==> src/rtl/pipe_pkg.sv <==
// Shared widths, opcode encoding and the ID/EX payload for the operand-fetch stage.
package pipe_pkg;

    localparam int unsigned DATA_W = 8;
    localparam int unsigned ADDR_W = 3;
    localparam int unsigned NREG   = 1 << ADDR_W;
    localparam int unsigned OP_W   = 4;

    // All 16 encodings are named, so any decoded opcode casts cleanly.
    typedef enum logic [OP_W-1:0] {
        OpNop, OpAdd, OpSub, OpAnd, OpOr,  OpXor, OpShl, OpShr,
        OpLd,  OpSt,  OpMov, OpLi,  OpBeq, OpBne, OpJmp, OpHalt
    } op_e;

    typedef struct packed {
        op_e               op;
        logic [ADDR_W-1:0] rd;
        logic              wen;
        logic [DATA_W-1:0] a;
        logic [DATA_W-1:0] b;
    } id_ex_t;

endpackage

==> src/rtl/operand_scoreboard.sv <==
// Per-register busy bits with set-over-clear priority, plus RAW/WAW hazard detection.
module operand_scoreboard
    import pipe_pkg::*;
(
    input  logic              clk,
    input  logic              rst,
    input  logic [ADDR_W-1:0] rs1,
    input  logic [ADDR_W-1:0] rs2,
    input  logic              use_rs2,
    input  logic [ADDR_W-1:0] rd,
    input  logic              wen,
    input  logic              set_en,
    input  logic              wb_valid,
    input  logic [ADDR_W-1:0] wb_reg,
    output logic              h1,
    output logic              h2,
    output logic              hw,
    output logic [NREG-1:0]   busy
);

    logic [NREG-1:0] busy_d, busy_q;

    // A retiring producer satisfies its consumer this cycle through the bypass.
    always_comb begin
        h1 = busy_q[rs1] && !(wb_valid && wb_reg == rs1);
        h2 = use_rs2 && busy_q[rs2] && !(wb_valid && wb_reg == rs2);
        hw = wen && busy_q[rd] && !(wb_valid && wb_reg == rd);
    end

    always_comb begin
        busy_d = busy_q;
        if (wb_valid) busy_d[wb_reg] = 1'b0;
        if (set_en)   busy_d[rd]     = 1'b1;
    end

    always_ff @(posedge clk or posedge rst) begin
        if (rst) busy_q <= '0;
        else     busy_q <= busy_d;
    end

    assign busy = busy_q;

endmodule

==> src/rtl/operand_fetch.sv <==
// Operand fetch: register-file read addressing, writeback bypass, scoreboard stall
// and the ID/EX output register.
module operand_fetch
    import pipe_pkg::*;
(
    input  logic              clk,
    input  logic              rst,
    input  logic              in_valid,
    output logic              in_ready,
    input  logic [OP_W-1:0]   in_op,
    input  logic [ADDR_W-1:0] in_rd,
    input  logic              in_wen,
    input  logic [ADDR_W-1:0] in_rs1,
    input  logic [ADDR_W-1:0] in_rs2,
    input  logic              in_use_rs2,
    output logic [ADDR_W-1:0] rf_read_reg1,
    output logic [ADDR_W-1:0] rf_read_reg2,
    input  logic [DATA_W-1:0] rf_data1,
    input  logic [DATA_W-1:0] rf_data2,
    input  logic              wb_valid,
    input  logic [ADDR_W-1:0] wb_reg,
    input  logic [DATA_W-1:0] wb_data,
    output logic              out_valid,
    input  logic              out_ready,
    output logic [OP_W-1:0]   out_op,
    output logic [ADDR_W-1:0] out_rd,
    output logic              out_wen,
    output logic [DATA_W-1:0] out_a,
    output logic [DATA_W-1:0] out_b,
    output logic [NREG-1:0]   busy_mask,
    output logic [15:0]       stall_count
);

    logic              h1, h2, hw, hazard, accept;
    logic [DATA_W-1:0] op_a, op_b;
    logic              valid_q;
    id_ex_t            id_ex_q;
    logic [15:0]       stall_q;

    assign rf_read_reg1 = in_rs1;
    assign rf_read_reg2 = in_rs2;

    // The register file only updates at the edge, so a same-cycle writeback is forwarded.
    assign op_a = (wb_valid && wb_reg == in_rs1) ? wb_data : rf_data1;
    assign op_b = (wb_valid && wb_reg == in_rs2) ? wb_data : rf_data2;

    assign hazard   = h1 || h2 || hw;
    assign in_ready = (!valid_q || out_ready) && !hazard;
    assign accept   = in_valid && in_ready;

    operand_scoreboard u_scoreboard (
        .clk      (clk),
        .rst      (rst),
        .rs1      (in_rs1),
        .rs2      (in_rs2),
        .use_rs2  (in_use_rs2),
        .rd       (in_rd),
        .wen      (in_wen),
        .set_en   (accept && in_wen),
        .wb_valid (wb_valid),
        .wb_reg   (wb_reg),
        .h1       (h1),
        .h2       (h2),
        .hw       (hw),
        .busy     (busy_mask)
    );

    always_ff @(posedge clk or posedge rst) begin
        if (rst) begin
            valid_q <= 1'b0;
            id_ex_q <= '0;
        end else if (accept) begin
            valid_q    <= 1'b1;
            id_ex_q.op  <= op_e'(in_op);
            id_ex_q.rd  <= in_rd;
            id_ex_q.wen <= in_wen;
            id_ex_q.a   <= op_a;
            id_ex_q.b   <= op_b;
        end else if (out_ready) begin
            valid_q <= 1'b0;
        end
    end

    // Only scoreboard hazards are counted; pure backpressure is not.
    always_ff @(posedge clk or posedge rst) begin
        if (rst) begin
            stall_q <= '0;
        end else if (in_valid && hazard && stall_q != 16'hFFFF) begin
            stall_q <= stall_q + 16'd1;
        end
    end

    assign out_valid   = valid_q;
    assign out_op      = id_ex_q.op;
    assign out_rd      = id_ex_q.rd;
    assign out_wen     = id_ex_q.wen;
    assign out_a       = id_ex_q.a;
    assign out_b       = id_ex_q.b;
    assign stall_count = stall_q;

endmodule
==> config.mk <==
export PLATFORM = asap7
export DESIGN_NAME = operand_fetch
export DESIGN_NICKNAME = d
export VERILOG_FILES = /design/src/rtl/pipe_pkg.sv /design/src/rtl/operand_scoreboard.sv /design/src/rtl/operand_fetch.sv
export SDC_FILE = /design/constraint.sdc
export NUM_CORES = 1
export LEC_CHECK = 0
export BUFFER_PORTS_ARGS = -buffer_cell BUFx4_ASAP7_75t_R
export CAP_MARGIN = 20
export CORE_MARGIN = 1.2
export CORE_UTILIZATION = 58
export CORNER = TC
export CTS_BUF_LIST = BUFx16f_ASAP7_75t_R
export DETAILED_ROUTE_END_ITERATION = 8
export GPL_ROUTABILITY_DRIVEN = 0
export GPL_TIMING_DRIVEN = 0
export PLACE_DENSITY = 0.87
export SYNTH_ARGS = -nofsm -noshare
export SYNTH_HDL_FRONTEND = slang
export SYNTH_SLANG_ARGS = --single-unit
==> constraint.sdc <==
# times in ps, capacitances in fF
create_clock -name clk -period 770 [get_ports clk]
set_input_delay 154 -clock clk [delete_from_list [all_inputs] [get_ports clk]]
set_output_delay 154 -clock clk [all_outputs]
set_load 2 [all_outputs]
==> results.md, run 1 <==
| Parameter | Value |
|---|---|
| CTS tree | done |
| Sequential area share after synthesis | 40.5% |
| Post-placement cell count | 563 |
| Total standard cell area after synthesis | 45.9 um2 |
| Summed negative setup slack over all endpoints | 0 ps |
| Area Overhead vs Synth | 34.5% |
| H-Tree Depth | 2 |
| Worst IR Drop VDD | 2270 uV |
| Maximum clock frequency | 1840 MHz |
| Minimum setup slack in the final design | 227 ps |
| M3 layer usage reported by global route | 20.6% |
| Antenna diode count | 0 |
| Post-route clock period utilization | 70.5% |
| Pint | 0.254 mW |
| Number of clock sinks | 49 |
| Yosys warning count | 1 |
| Fraction of power spent switching nets | 33.0% |
| Clock skew | 3.29 ps |
| Gate count of the mapped netlist | 354 |
| Number of I/O port buffers | 96 |
| Cell chosen for the clock root | BUFx16f_ASAP7_75t_R |
| Global-route layer with the greatest usage | M2 |
| Core outline area | 76.0 um2 |
| PD cells | 6150 nW/um2 |
| P_leak | 48.9 nW |
| Fill cell total of the finished layout | 356 |
| Violation count after the first detailed-route iteration | 80 |
| Worst Path Max Fanout | 10 |
| Count of final max-slew check failures | 0 |
| Kind of critical path | input pin to primary output |
| Number of top-level pins | 103 |
| Worst max-slew margin expressed relative to the limit | 57.5% |
| Share of layout cells above drive strength 1 | 44.6% |
| Post-synthesis sequential element count | 49 |
| Number of buffers inserted during clock tree synthesis | 5 |
| Worst-Skew Late Latency | 41 ps |
| DP Wirelength | 821 um |
| Setup repair after global routing missed its margin | no |
| Crit. End Element | primary output |
| Average wire per cell in the routed design | 1.77 um |
| Die Y | 11.3 um |
| Relative contribution of sequential cells to total power | 35.4% |
| Run status | finished, final reports clean |
| Number of optimization iterations in the first detailed-route pass | 4 |
| Data arrival, critical path | 389 ps |
| Std-Cell Rows | 32 |
| Net count of the finished layout | 553 |
| Pin count of the biggest net entering global routing | 31 |
| GRT Util Overall | 9.89% |
| Number of gates resized after CTS | 0 |
| Initial standard-cell utilization of the core | 60.3% |
| First-pass GRT wire length | 1620 um |
| Synth Area per Inst | 0.130 um2 |
| Clock transition at the registers of the reported paths | 11 ps |
| Max clock buf depth | 2 |
| Worst slack at placement | 229 ps |
| Total overflow reported by the global router | 0 |
| M4 Usage GRT | 2.99% |
| Number of global-route vias before repair | 3505 |
| Number of max-cap violations | 0 |
| Min cycle time layout | 543 ps |
| Type of the tightest min-delay check | register to register |
| Net switching power figure | 0.125 mW |
| Worst EP required | 616 ps |
| Via density per instance | 6.38 |
| Horizontal die dimension | 11.3 um |
| Post-detailed-route count of antenna-violating nets | 0 |
| Final cell count without fillers | 571 |
| Number of hold-repair buffers added at the cts stage | 0 |
| Least-Margin Pin Slew | 136 ps |
| Post-detailed-routing wire length | 1010 um |
| Final routed DRC violation total | 0 |
| Number of setup buffers added after CTS | 0 |
| M2 Resource Use GR | 20.9% |
| Proportion of power drawn by combinational gates | 45.1% |
| Final hold slack | 61.9 ps |
| Hold Vio Cnt, Final | 0 |
| Number of vias in the routed layout | 3643 |
| Clk pwr share | 19.5% |
| Number of distinct standard cells referenced by the synthesized netlist | 33 |
| Type of origin of the critical path | input pin |
| Total die area | 128 um2 |
| Final setup vio count | 0 |
## final timing paths
kind                                start         endpoint  slack, ps  cells past startpoint
setup / recovery                wb_reg[0]         in_ready        227                      8
hold / removal             stall_count[7]   stall_count[7]         62                      1
setup reg to reg           stall_count[2]  stall_count[12]        385                      7
hold reg to reg            stall_count[7]   stall_count[7]         62                      1
max in group asynchronous             rst  stall_count[12]        542                      3
min in group asynchronous             rst        out_op[1]        152                      2
## cell usage after synthesis, drive strengths merged
library cell	instances	share of area [%]
NOR3	1	0.35
AO32	7	1.8
XOR2	6	2.1
OA22	1	0.32
AOI22	1	0.32
OR5	4	1.0
AND5	1	0.25
NAND2	15	2.9
NOR2	10	1.9
AO21	21	4.0
OA211	5	1.3
AND2	31	5.9
AOI21	3	0.76
OA21	28	6.2
OR4	9	2.1
BUF	22	4.2
AOI221	1	0.44
AND3	12	2.3
XNOR2	14	5.3
OAI21	5	1.3
TIEHI	1	0.095
OR3	7	1.3
OR2	21	4.0
AND4	12	2.7
DFFASRHQN	49	40
INV	66	6.3
NAND3	1	0.35
## stage by stage
step	utilization (%)	cell area [um2]	total power, mW
finish	81.1	61.7	0.380
global route	81.1	61.7	0.393
CTS	81.1	61.7	0.381
detailed placement	78.8	59.9	0.307
global placement	78.4	59.6	0.305
floorplan	-	48.0	0.238
## cell families (layout without fill, tap and decap cells)
group / after synthesis / in the layout / share of synthesized area [%]
AOI/OAI and AO/OA: 72 / 72 / 16.4
xor gates and xnor gates: 20 / 20 / 7.40
other: 1 / 49 / 0.0953
buffers and inverters: 88 / 193 / 10.5
and+or+nand+nor: 124 / 124 / 25.1
DFF: 49 / 49 / 40.5
## critical path: stages
cell and delay, ps:
BUFx4_ASAP7_75t_R 23, BUFx3_ASAP7_75t_R 27, XOR2x2_ASAP7_75t_R 36, OR4x1_ASAP7_75t_R 16, BUFx2_ASAP7_75t_R 31, AND3x1_ASAP7_75t_R 43
NOR3x1_ASAP7_75t_R 24, BUFx4_ASAP7_75t_R 32
## state kept, by name, indices dropped and copies added (netlist names)
signal and count:
out_rd 3, out_op 4, out_a 8, out_wen 1, out_valid 1, stall_count 16, u_scoreboard.busy 8, out_b 8
## cell usage in the layout (no fill, tap or decap)
cell type                 n
NOR2x1_ASAP7_75t_R       10
INVx3_ASAP7_75t_R         1
AND2x2_ASAP7_75t_R       31
NAND2x1_ASAP7_75t_R      15
OA21x2_ASAP7_75t_R       28
AOI21x1_ASAP7_75t_R       3
OR2x2_ASAP7_75t_R        21
BUFx6f_ASAP7_75t_R        3
XNOR2x1_ASAP7_75t_R      13
OR3x1_ASAP7_75t_R         7
OA211x2_ASAP7_75t_R       5
DFFASRHQNx1_ASAP7_75t_R  49
INVx2_ASAP7_75t_R         2
BUFx12f_ASAP7_75t_R       1
OA22x2_ASAP7_75t_R        1
XNOR2x2_ASAP7_75t_R       1
AO32x1_ASAP7_75t_R        7
OR4x2_ASAP7_75t_R         4
BUFx3_ASAP7_75t_R         4
XOR2x2_ASAP7_75t_R        6
NOR3x1_ASAP7_75t_R        1
BUFx16f_ASAP7_75t_R       5
OAI21x1_ASAP7_75t_R       5
BUFx4f_ASAP7_75t_R        1
BUFx2_ASAP7_75t_R        14
NAND3x1_ASAP7_75t_R       1
INVx1_ASAP7_75t_R        66
AND4x1_ASAP7_75t_R       10
AND3x1_ASAP7_75t_R       12
AOI22x1_ASAP7_75t_R       1
TIEHIx1_ASAP7_75t_R      49
OR4x1_ASAP7_75t_R         5
AND4x2_ASAP7_75t_R        2
OR5x1_ASAP7_75t_R         4
BUFx4_ASAP7_75t_R        96
AND5x1_ASAP7_75t_R        1
AOI221x1_ASAP7_75t_R      1
AO21x1_ASAP7_75t_R       21
## routing by layer
metal  routed length (um)  up-vias
M5                     70        0
M7                      0        -
M3                    502      278
M2                    322     1912
M1                      -     1384
M6                      0        0
M4                    116       69
## final cells by class
class	count	area (um2)	area share (%)
buffer	22	1.92	3.12
clock buffer	5	1.60	2.60
clock inverter	3	0.175	0.284
inverter	66	2.90	4.70
multi-input combinational	216	22.5	36.4
sequential	49	18.6	30.1
tap	64	1.87	3.02
tie	49	2.14	3.47
timing repair buffer	97	10.1	16.3
## power groups by stage
stage,Sequential [mW],Combinational (mW),Clock [mW]
5_1_grt,0.136,0.180,0.0767
6_report,0.135,0.171,0.0740
3_5_place_dp,0.136,0.171,0
4_1_cts,0.135,0.172,0.0744
3_3_place_gp,0.136,0.169,0
2_1_floorplan,0.133,0.104,0
Power figures use the tool's default switching activity.
==> inputs of run 2 (changes only) <==
Settings changed: ABC_AREA set to 1, CORE_UTILIZATION 58 to 50, PLACE_DENSITY 0.87 to 0.78.
Clock period 770 ps to 490 ps, I/O delays scaled along.
==> results.md, run 2 <==
| Parameter | Value |
|---|---|
| Hold Vio Cnt, Final | 0 |
| Worst IR Drop VDD | 3760 uV |
| H-Tree Depth | 2 |
| Horizontal die dimension | 12.9 um |
| Summed negative setup slack over all endpoints | 0 ps |
| Violation count after the first detailed-route iteration | 82 |
| Number of buffers inserted during clock tree synthesis | 5 |
| Yosys warning count | 1 |
| Min cycle time layout | 468 ps |
| Max clock buf depth | 2 |
| Share of layout cells above drive strength 1 | 31.8% |
| Total M4 wirelength after detailed routing | 78 um |
| Die Y | 12.9 um |
| Total overflow reported by the global router | 0 |
| CTS tree | done |
| Type of the tightest min-delay check | register to register |
| Area Overhead vs Synth | 29.3% |
| GRT Util Overall | 8.45% |
| Worst EP required | 392 ps |
| Worst-Skew Late Latency | 42 ps |
| Commonest non-fill, non-tap cell in the layout | BUFx4_ASAP7_75t_R |
| P_leak | 53.7 nW |
| Number of gates resized after CTS | 0 |
| Post-detailed-route count of antenna-violating nets | 0 |
| Via density per instance | 5.94 |
| Number of setup buffers added after CTS | 0 |
| HP Start | out_b[2] |
| Kind of critical path | input pin to primary output |
| Count of final max-slew check failures | 0 |
| Number of max-cap violations | 0 |
| Final routed DRC violation total | 0 |
| Critical path endpoint | in_ready |
| Crit. End Element | primary output |
| Gate count of the mapped netlist | 405 |
| Synth Area per Inst | 0.135 um2 |
| Net count of the finished layout | 602 |
| Number of vias in the routed layout | 3754 |
| Post-synthesis sequential element count | 49 |
| Top cells by area in the synthesized netlist | DFFASRHQNx1_ASAP7_75t_R, OAI21x1_ASAP7_75t_R, NAND3x1_ASAP7_75t_R |
| Number of global-route vias before repair | 3823 |
| Tot Pwr | 0.550 mW |
| Sequential area share after synthesis | 34.0% |
| Leading area contributor after synthesis | DFFASRHQNx1_ASAP7_75t_R |
| Average wire per cell in the routed design | 1.74 um |
| Most instantiated flip-flop cell in the synthesis netlist | DFFASRHQNx1_ASAP7_75t_R |
| Library cell contributing the largest single delay on the critical path | NOR3x2_ASAP7_75t_R |
| Routed length on M3 | 527 um |
| Pin count of the biggest net entering global routing | 27 |
| Least-Margin Pin Slew | 128 ps |
| Cell chosen for the clock root | BUFx16f_ASAP7_75t_R |
| Number of optimization iterations in the first detailed-route pass | 3 |
| Commonest non-fill, non-tap cells in the layout | BUFx4_ASAP7_75t_R, INVx1_ASAP7_75t_R, OAI21x1_ASAP7_75t_R, DFFASRHQNx1_ASAP7_75t_R, TIEHIx1_ASAP7_75t_R |
| Run status | finished, final reports clean |
| First-pass GRT wire length | 1820 um |
| Total standard cell area after synthesis | 54.6 um2 |
| Number of hold-repair buffers added at the cts stage | 0 |
| Cell chain of the critical path | BUFx4 -> INVx1 -> NAND2x1 -> AO21x1 -> AOI21x1 -> NOR2x1 -> NOR2x1 -> NOR3x2 -> BUFx6f -> BUFx4 |
| Number of top-level pins | 103 |
| Number of distinct standard cells referenced by the synthesized netlist | 28 |
| Number of I/O port buffers | 94 |
| R2R Path End | stall_count[10] |
| Post-detailed-routing wire length | 1100 um |
| Wire length on M2 | 417 um |
| Clock transition at the registers of the reported paths | 12 ps |
| Setup repair after global routing missed its margin | no |
| List of most frequent post-synthesis cells | INVx1_ASAP7_75t_R, DFFASRHQNx1_ASAP7_75t_R, OAI21x1_ASAP7_75t_R |
| PD cells | 7790 nW/um2 |
| Flop-to-flop setup slack | 119 ps |
| R2R depth | 11 |
| Worst max-slew margin expressed relative to the limit | 59.9% |
| Worst path max stage delay | 43 ps |
| Maximum clock frequency | 2130 MHz |
| Final setup vio count | 0 |
| Type of origin of the critical path | input pin |
| Post-synth ARST share | 100% |
| Crit. Startpoint | in_rd[0] |
| Max reg flops | 16 |
| Core outline area | 106 um2 |
| Post-route clock period utilization | 95.6% |
| Antenna diode count | 0 |
| DP Wirelength | 902 um |
| Std-Cell Rows | 38 |
| FF-to-FF Start | stall_count[0] |
| Clock skew | 3.23 ps |
| Data arrival, critical path | 370 ps |
| Top-count cell post-synth | INVx1_ASAP7_75t_R |
| Initial standard-cell utilization of the core | 51.4% |
| Area share of the largest cell type after synthesis | 34.0% |
| Total die area | 165 um2 |
| Worst Path Max Fanout | 10 |
| Number of clock sinks | 49 |
==> run 2: cell families after synthesis <==
kind of cell | share of synthesized area [%]
compound gates | 17.6
xor+xnor | 6.22
buf+inv | 10.8
flops | 34.0
other cells | 0.0800
simple gates | 31.4
==> run 2: report_power, final <==
| group | internal (mW) | switching (mW) | total, mW |
|---|---|---|---|
| sequential | 0.149 | 0.0339 | 0.183 |
| combinational | 0.124 | 0.127 | 0.251 |
| clock | 0.0722 | 0.0450 | 0.117 |
==> run 2: layout make-up <==
class / count / area [um2]
Fill cell: 592 / 35.7
Multi-Input combinational cell: 259 / 30.1
Sequential cell: 49 / 18.6
Timing Repair Buffer: 95 / 9.91
Inverter: 71 / 3.16
Buffer: 25 / 2.74
Tap cell: 76 / 2.22
Tie cell: 49 / 2.14
Clock buffer: 5 / 1.60
Clock inverter: 3 / 0.175
==> run 2: how the worst min path moves through the flow <==
stage / end / slack (ps) / cells after the start
6_report: out_b[2] / 56 / 1
5_1_grt: out_b[1] / 57 / 1
4_1_cts: out_b[1] / 56 / 1
3_5_place_dp: out_b[1] / 56 / 1
3_3_place_gp: out_b[2] / 56 / 1
2_1_floorplan: out_a[1] / 55 / 1
==> run 2: critical path: cells and delay by family <==
| kind | cells | cell delay, ps |
|---|---|---|
| buf+inv | 4 | 130 |
| compound gates | 2 | 40 |
| simple gates | 4 | 96 |
==> run 2: layer usage <==
metal,GRT usage (%),share of wire [%]
M2,18.5,38
M3,16.5,48
M4,2.43,7.1
M5,4.04,6.7
M6,0,0
M7,0,0
==> run 2: stage by stage <==
step | hold WS, ps | setup WS, ps | instances | util, % | instance area (um2)
floorplan | 54.9 | 86.1 | 453 | - | 56.7
global route | 57.2 | 12.3 | 632 | 66.4 | 70.7
detailed placement | 56.4 | 25.2 | 624 | 64.8 | 68.9
global placement | 56.2 | 26.7 | 623 | 64.4 | 68.6
CTS | 56.2 | 23.6 | 632 | 66.4 | 70.7
finish | 56.1 | 21.5 | 632 | 66.4 | 70.7
==> inputs of run 3 (changes only) <==
Settings changed: ABC_AREA 1 to unset, CORE_UTILIZATION 50 to 40, PLACE_DENSITY 0.78 to 0.66.
==> results.md, run 3 (synthesized netlist as in run 1, its figures left out) <==
| Parameter | Value |
|---|---|
| Core outline area | 112 um2 |
| CTS tree | done |
| P_leak | 49.1 nW |
| Final setup vio count | 0 |
| Violation count after the first detailed-route iteration | 80 |
| Finished Core Util | 55.5% |
| Number of vias in the routed layout | 3586 |
| Worst EP required | 392 ps |
| H-Tree Depth | 2 |
| Number of optimization iterations in the first detailed-route pass | 3 |
| Setup repair after global routing missed its margin | no |
| Type of the tightest min-delay check | register to register |
| Total overflow reported by the global router | 0 |
| Summed negative setup slack over all endpoints | 0 ps |
| Area Overhead vs Synth | 35.6% |
| Number of setup buffers added after CTS | 0 |
| Type of origin of the critical path | input pin |
| Worst max-slew margin expressed relative to the limit | 64.3% |
| Worst-Skew Late Latency | 42 ps |
| Worst hold path cell count | 1 |
| Cell chosen for the clock root | BUFx16f_ASAP7_75t_R |
| Share of layout cells above drive strength 1 | 44.8% |
| PD cells | 9630 nW/um2 |
| Max clock buf depth | 2 |
| Hold Vio Cnt, Final | 0 |
| Worst IR Drop VDD | 3690 uV |
| Average wire per cell in the routed design | 1.81 um |
| Number of buffers inserted during clock tree synthesis | 5 |
| Data arrival, critical path | 332 ps |
| First-pass GRT wire length | 1700 um |
| Storage cell area | 18.6 um2 |
| Clock transition at the registers of the reported paths | 13 ps |
| DP Wirelength | 847 um |
| Die Y | 13.1 um |
| Post-route clock period utilization | 87.7% |
| Critical path endpoint | in_ready |
| Flop-to-flop setup slack | 102 ps |
| Number of gates resized after CTS | 0 |
| Area of combinational cells with multiple inputs | 22.5 um2 |
| Clock skew | 2.95 ps |
| Max reg flops | 16 |
| Number of I/O port buffers | 96 |
| Least-Margin Pin Slew | 114 ps |
| Antenna diode count | 0 |
| R2R depth | 7 |
| Commonest non-fill, non-tap cell in the layout | BUFx4_ASAP7_75t_R |
| Final routed DRC violation total | 0 |
| Final cell count without fillers | 585 |
| Pin count of the biggest net entering global routing | 27 |
| Run status | finished, final reports clean |
| Horizontal die dimension | 13.1 um |
| Number of top-level pins | 103 |
| Number of max-cap violations | 0 |
| Via density per instance | 6.13 |
| Post-detailed-route count of antenna-violating nets | 0 |
| Post-placement cell count | 577 |
| Kind of critical path | input pin to primary output |
| Std-Cell Rows | 39 |
| Number of global-route vias before repair | 3534 |
| Min cycle time layout | 430 ps |
| Net count of the finished layout | 553 |
| Number of hold-repair buffers added at the cts stage | 0 |
| Crit. Startpoint | wb_reg[0] |
| R2R Path End | stall_count[13] |
| Post-detailed-routing wire length | 1060 um |
| Maximum clock frequency | 2330 MHz |
| Commonest non-fill, non-tap cells in the layout | BUFx4_ASAP7_75t_R, INVx1_ASAP7_75t_R, DFFASRHQNx1_ASAP7_75t_R, TIEHIx1_ASAP7_75t_R, AND2x2_ASAP7_75t_R |
| Total die area | 172 um2 |
| Fill cell total of the finished layout | 623 |
| FF-to-FF Start | stall_count[3] |
| Number of clock sinks | 49 |
| GRT Util Overall | 7.48% |
| Count of final max-slew check failures | 0 |
| Initial standard-cell utilization of the core | 41.0% |
| Crit. End Element | primary output |
| Worst Path Max Fanout | 10 |
[run 3: changes by cell type in the layout (fill, tap and decap cells not counted), moves of 20 or more]
cell,before,now
OA21x2_ASAP7_75t_R,0,28
NAND3x1_ASAP7_75t_R,29,1
NAND2x2_ASAP7_75t_R,20,0
AND2x2_ASAP7_75t_R,3,31
OR2x2_ASAP7_75t_R,0,21
OAI21x1_ASAP7_75t_R,49,5
NOR2x1_ASAP7_75t_R,48,10
[run 3: how the worst min path moves through the flow]
stage                          from         endpoint  slack [ps]
floorplan            stall_count[6]   stall_count[6]          59
global placement    stall_count[11]  stall_count[11]          61
detailed placement   stall_count[6]   stall_count[6]          62
CTS                 stall_count[11]  stall_count[11]          62
global route        stall_count[11]  stall_count[11]          64
finish              stall_count[11]  stall_count[11]          62
[run 3: worst max-delay path: stages]
cell	delay [ps]
BUFx4_ASAP7_75t_R	23
BUFx3_ASAP7_75t_R	27
XOR2x2_ASAP7_75t_R	36
OR4x1_ASAP7_75t_R	16
BUFx2_ASAP7_75t_R	30
AND3x1_ASAP7_75t_R	43
NOR3x1_ASAP7_75t_R	24
BUFx4_ASAP7_75t_R	32
[run 3: stage by stage]
step           worst slack (ps)  area [um2]  power, mW  hold WS [ps]
2_1_floorplan              81.0        48.0      0.374          59.4
3_3_place_gp               38.1        60.1      0.482          61.3
3_5_place_dp               38.5        60.4      0.484          61.8
4_1_cts                    59.0        62.2      0.604          62.2
5_1_grt                    50.6        62.2      0.622          64.0
6_report                   60.3        62.2      0.599          62.2
[run 3: cell type report]
class | count | share of cell area (%)
repair buffers | 97 | 16.3
multi-input cells | 216 | 36.1
tie cells | 49 | 3.45
well taps | 78 | 3.66
clock buffers | 5 | 2.58
inverters | 66 | 4.66
plain buffers | 22 | 3.09
clock inverters | 3 | 0.352
flip-flops and latches | 49 | 29.9
[run 3: routing by layer]
layer | track usage [%] | wire [um] | vias to the layer above
M1 | - | - | 1383
M4 | 2.39 | 75 | 71
M5 | 3.22 | 65 | 2
M3 | 14.6 | 506 | 195
M2 | 16.5 | 409 | 1935
M6 | 0 | 0 | 0
M7 | 0 | 0 | -
[run 3: power breakdown]
| part | internal [mW] | switching (mW) |
|---|---|---|
| sequential | 0.179 | 0.0328 |
| clock | 0.0729 | 0.0472 |
| combinational | 0.149 | 0.119 |
| total | 0.400 | 0.199 |
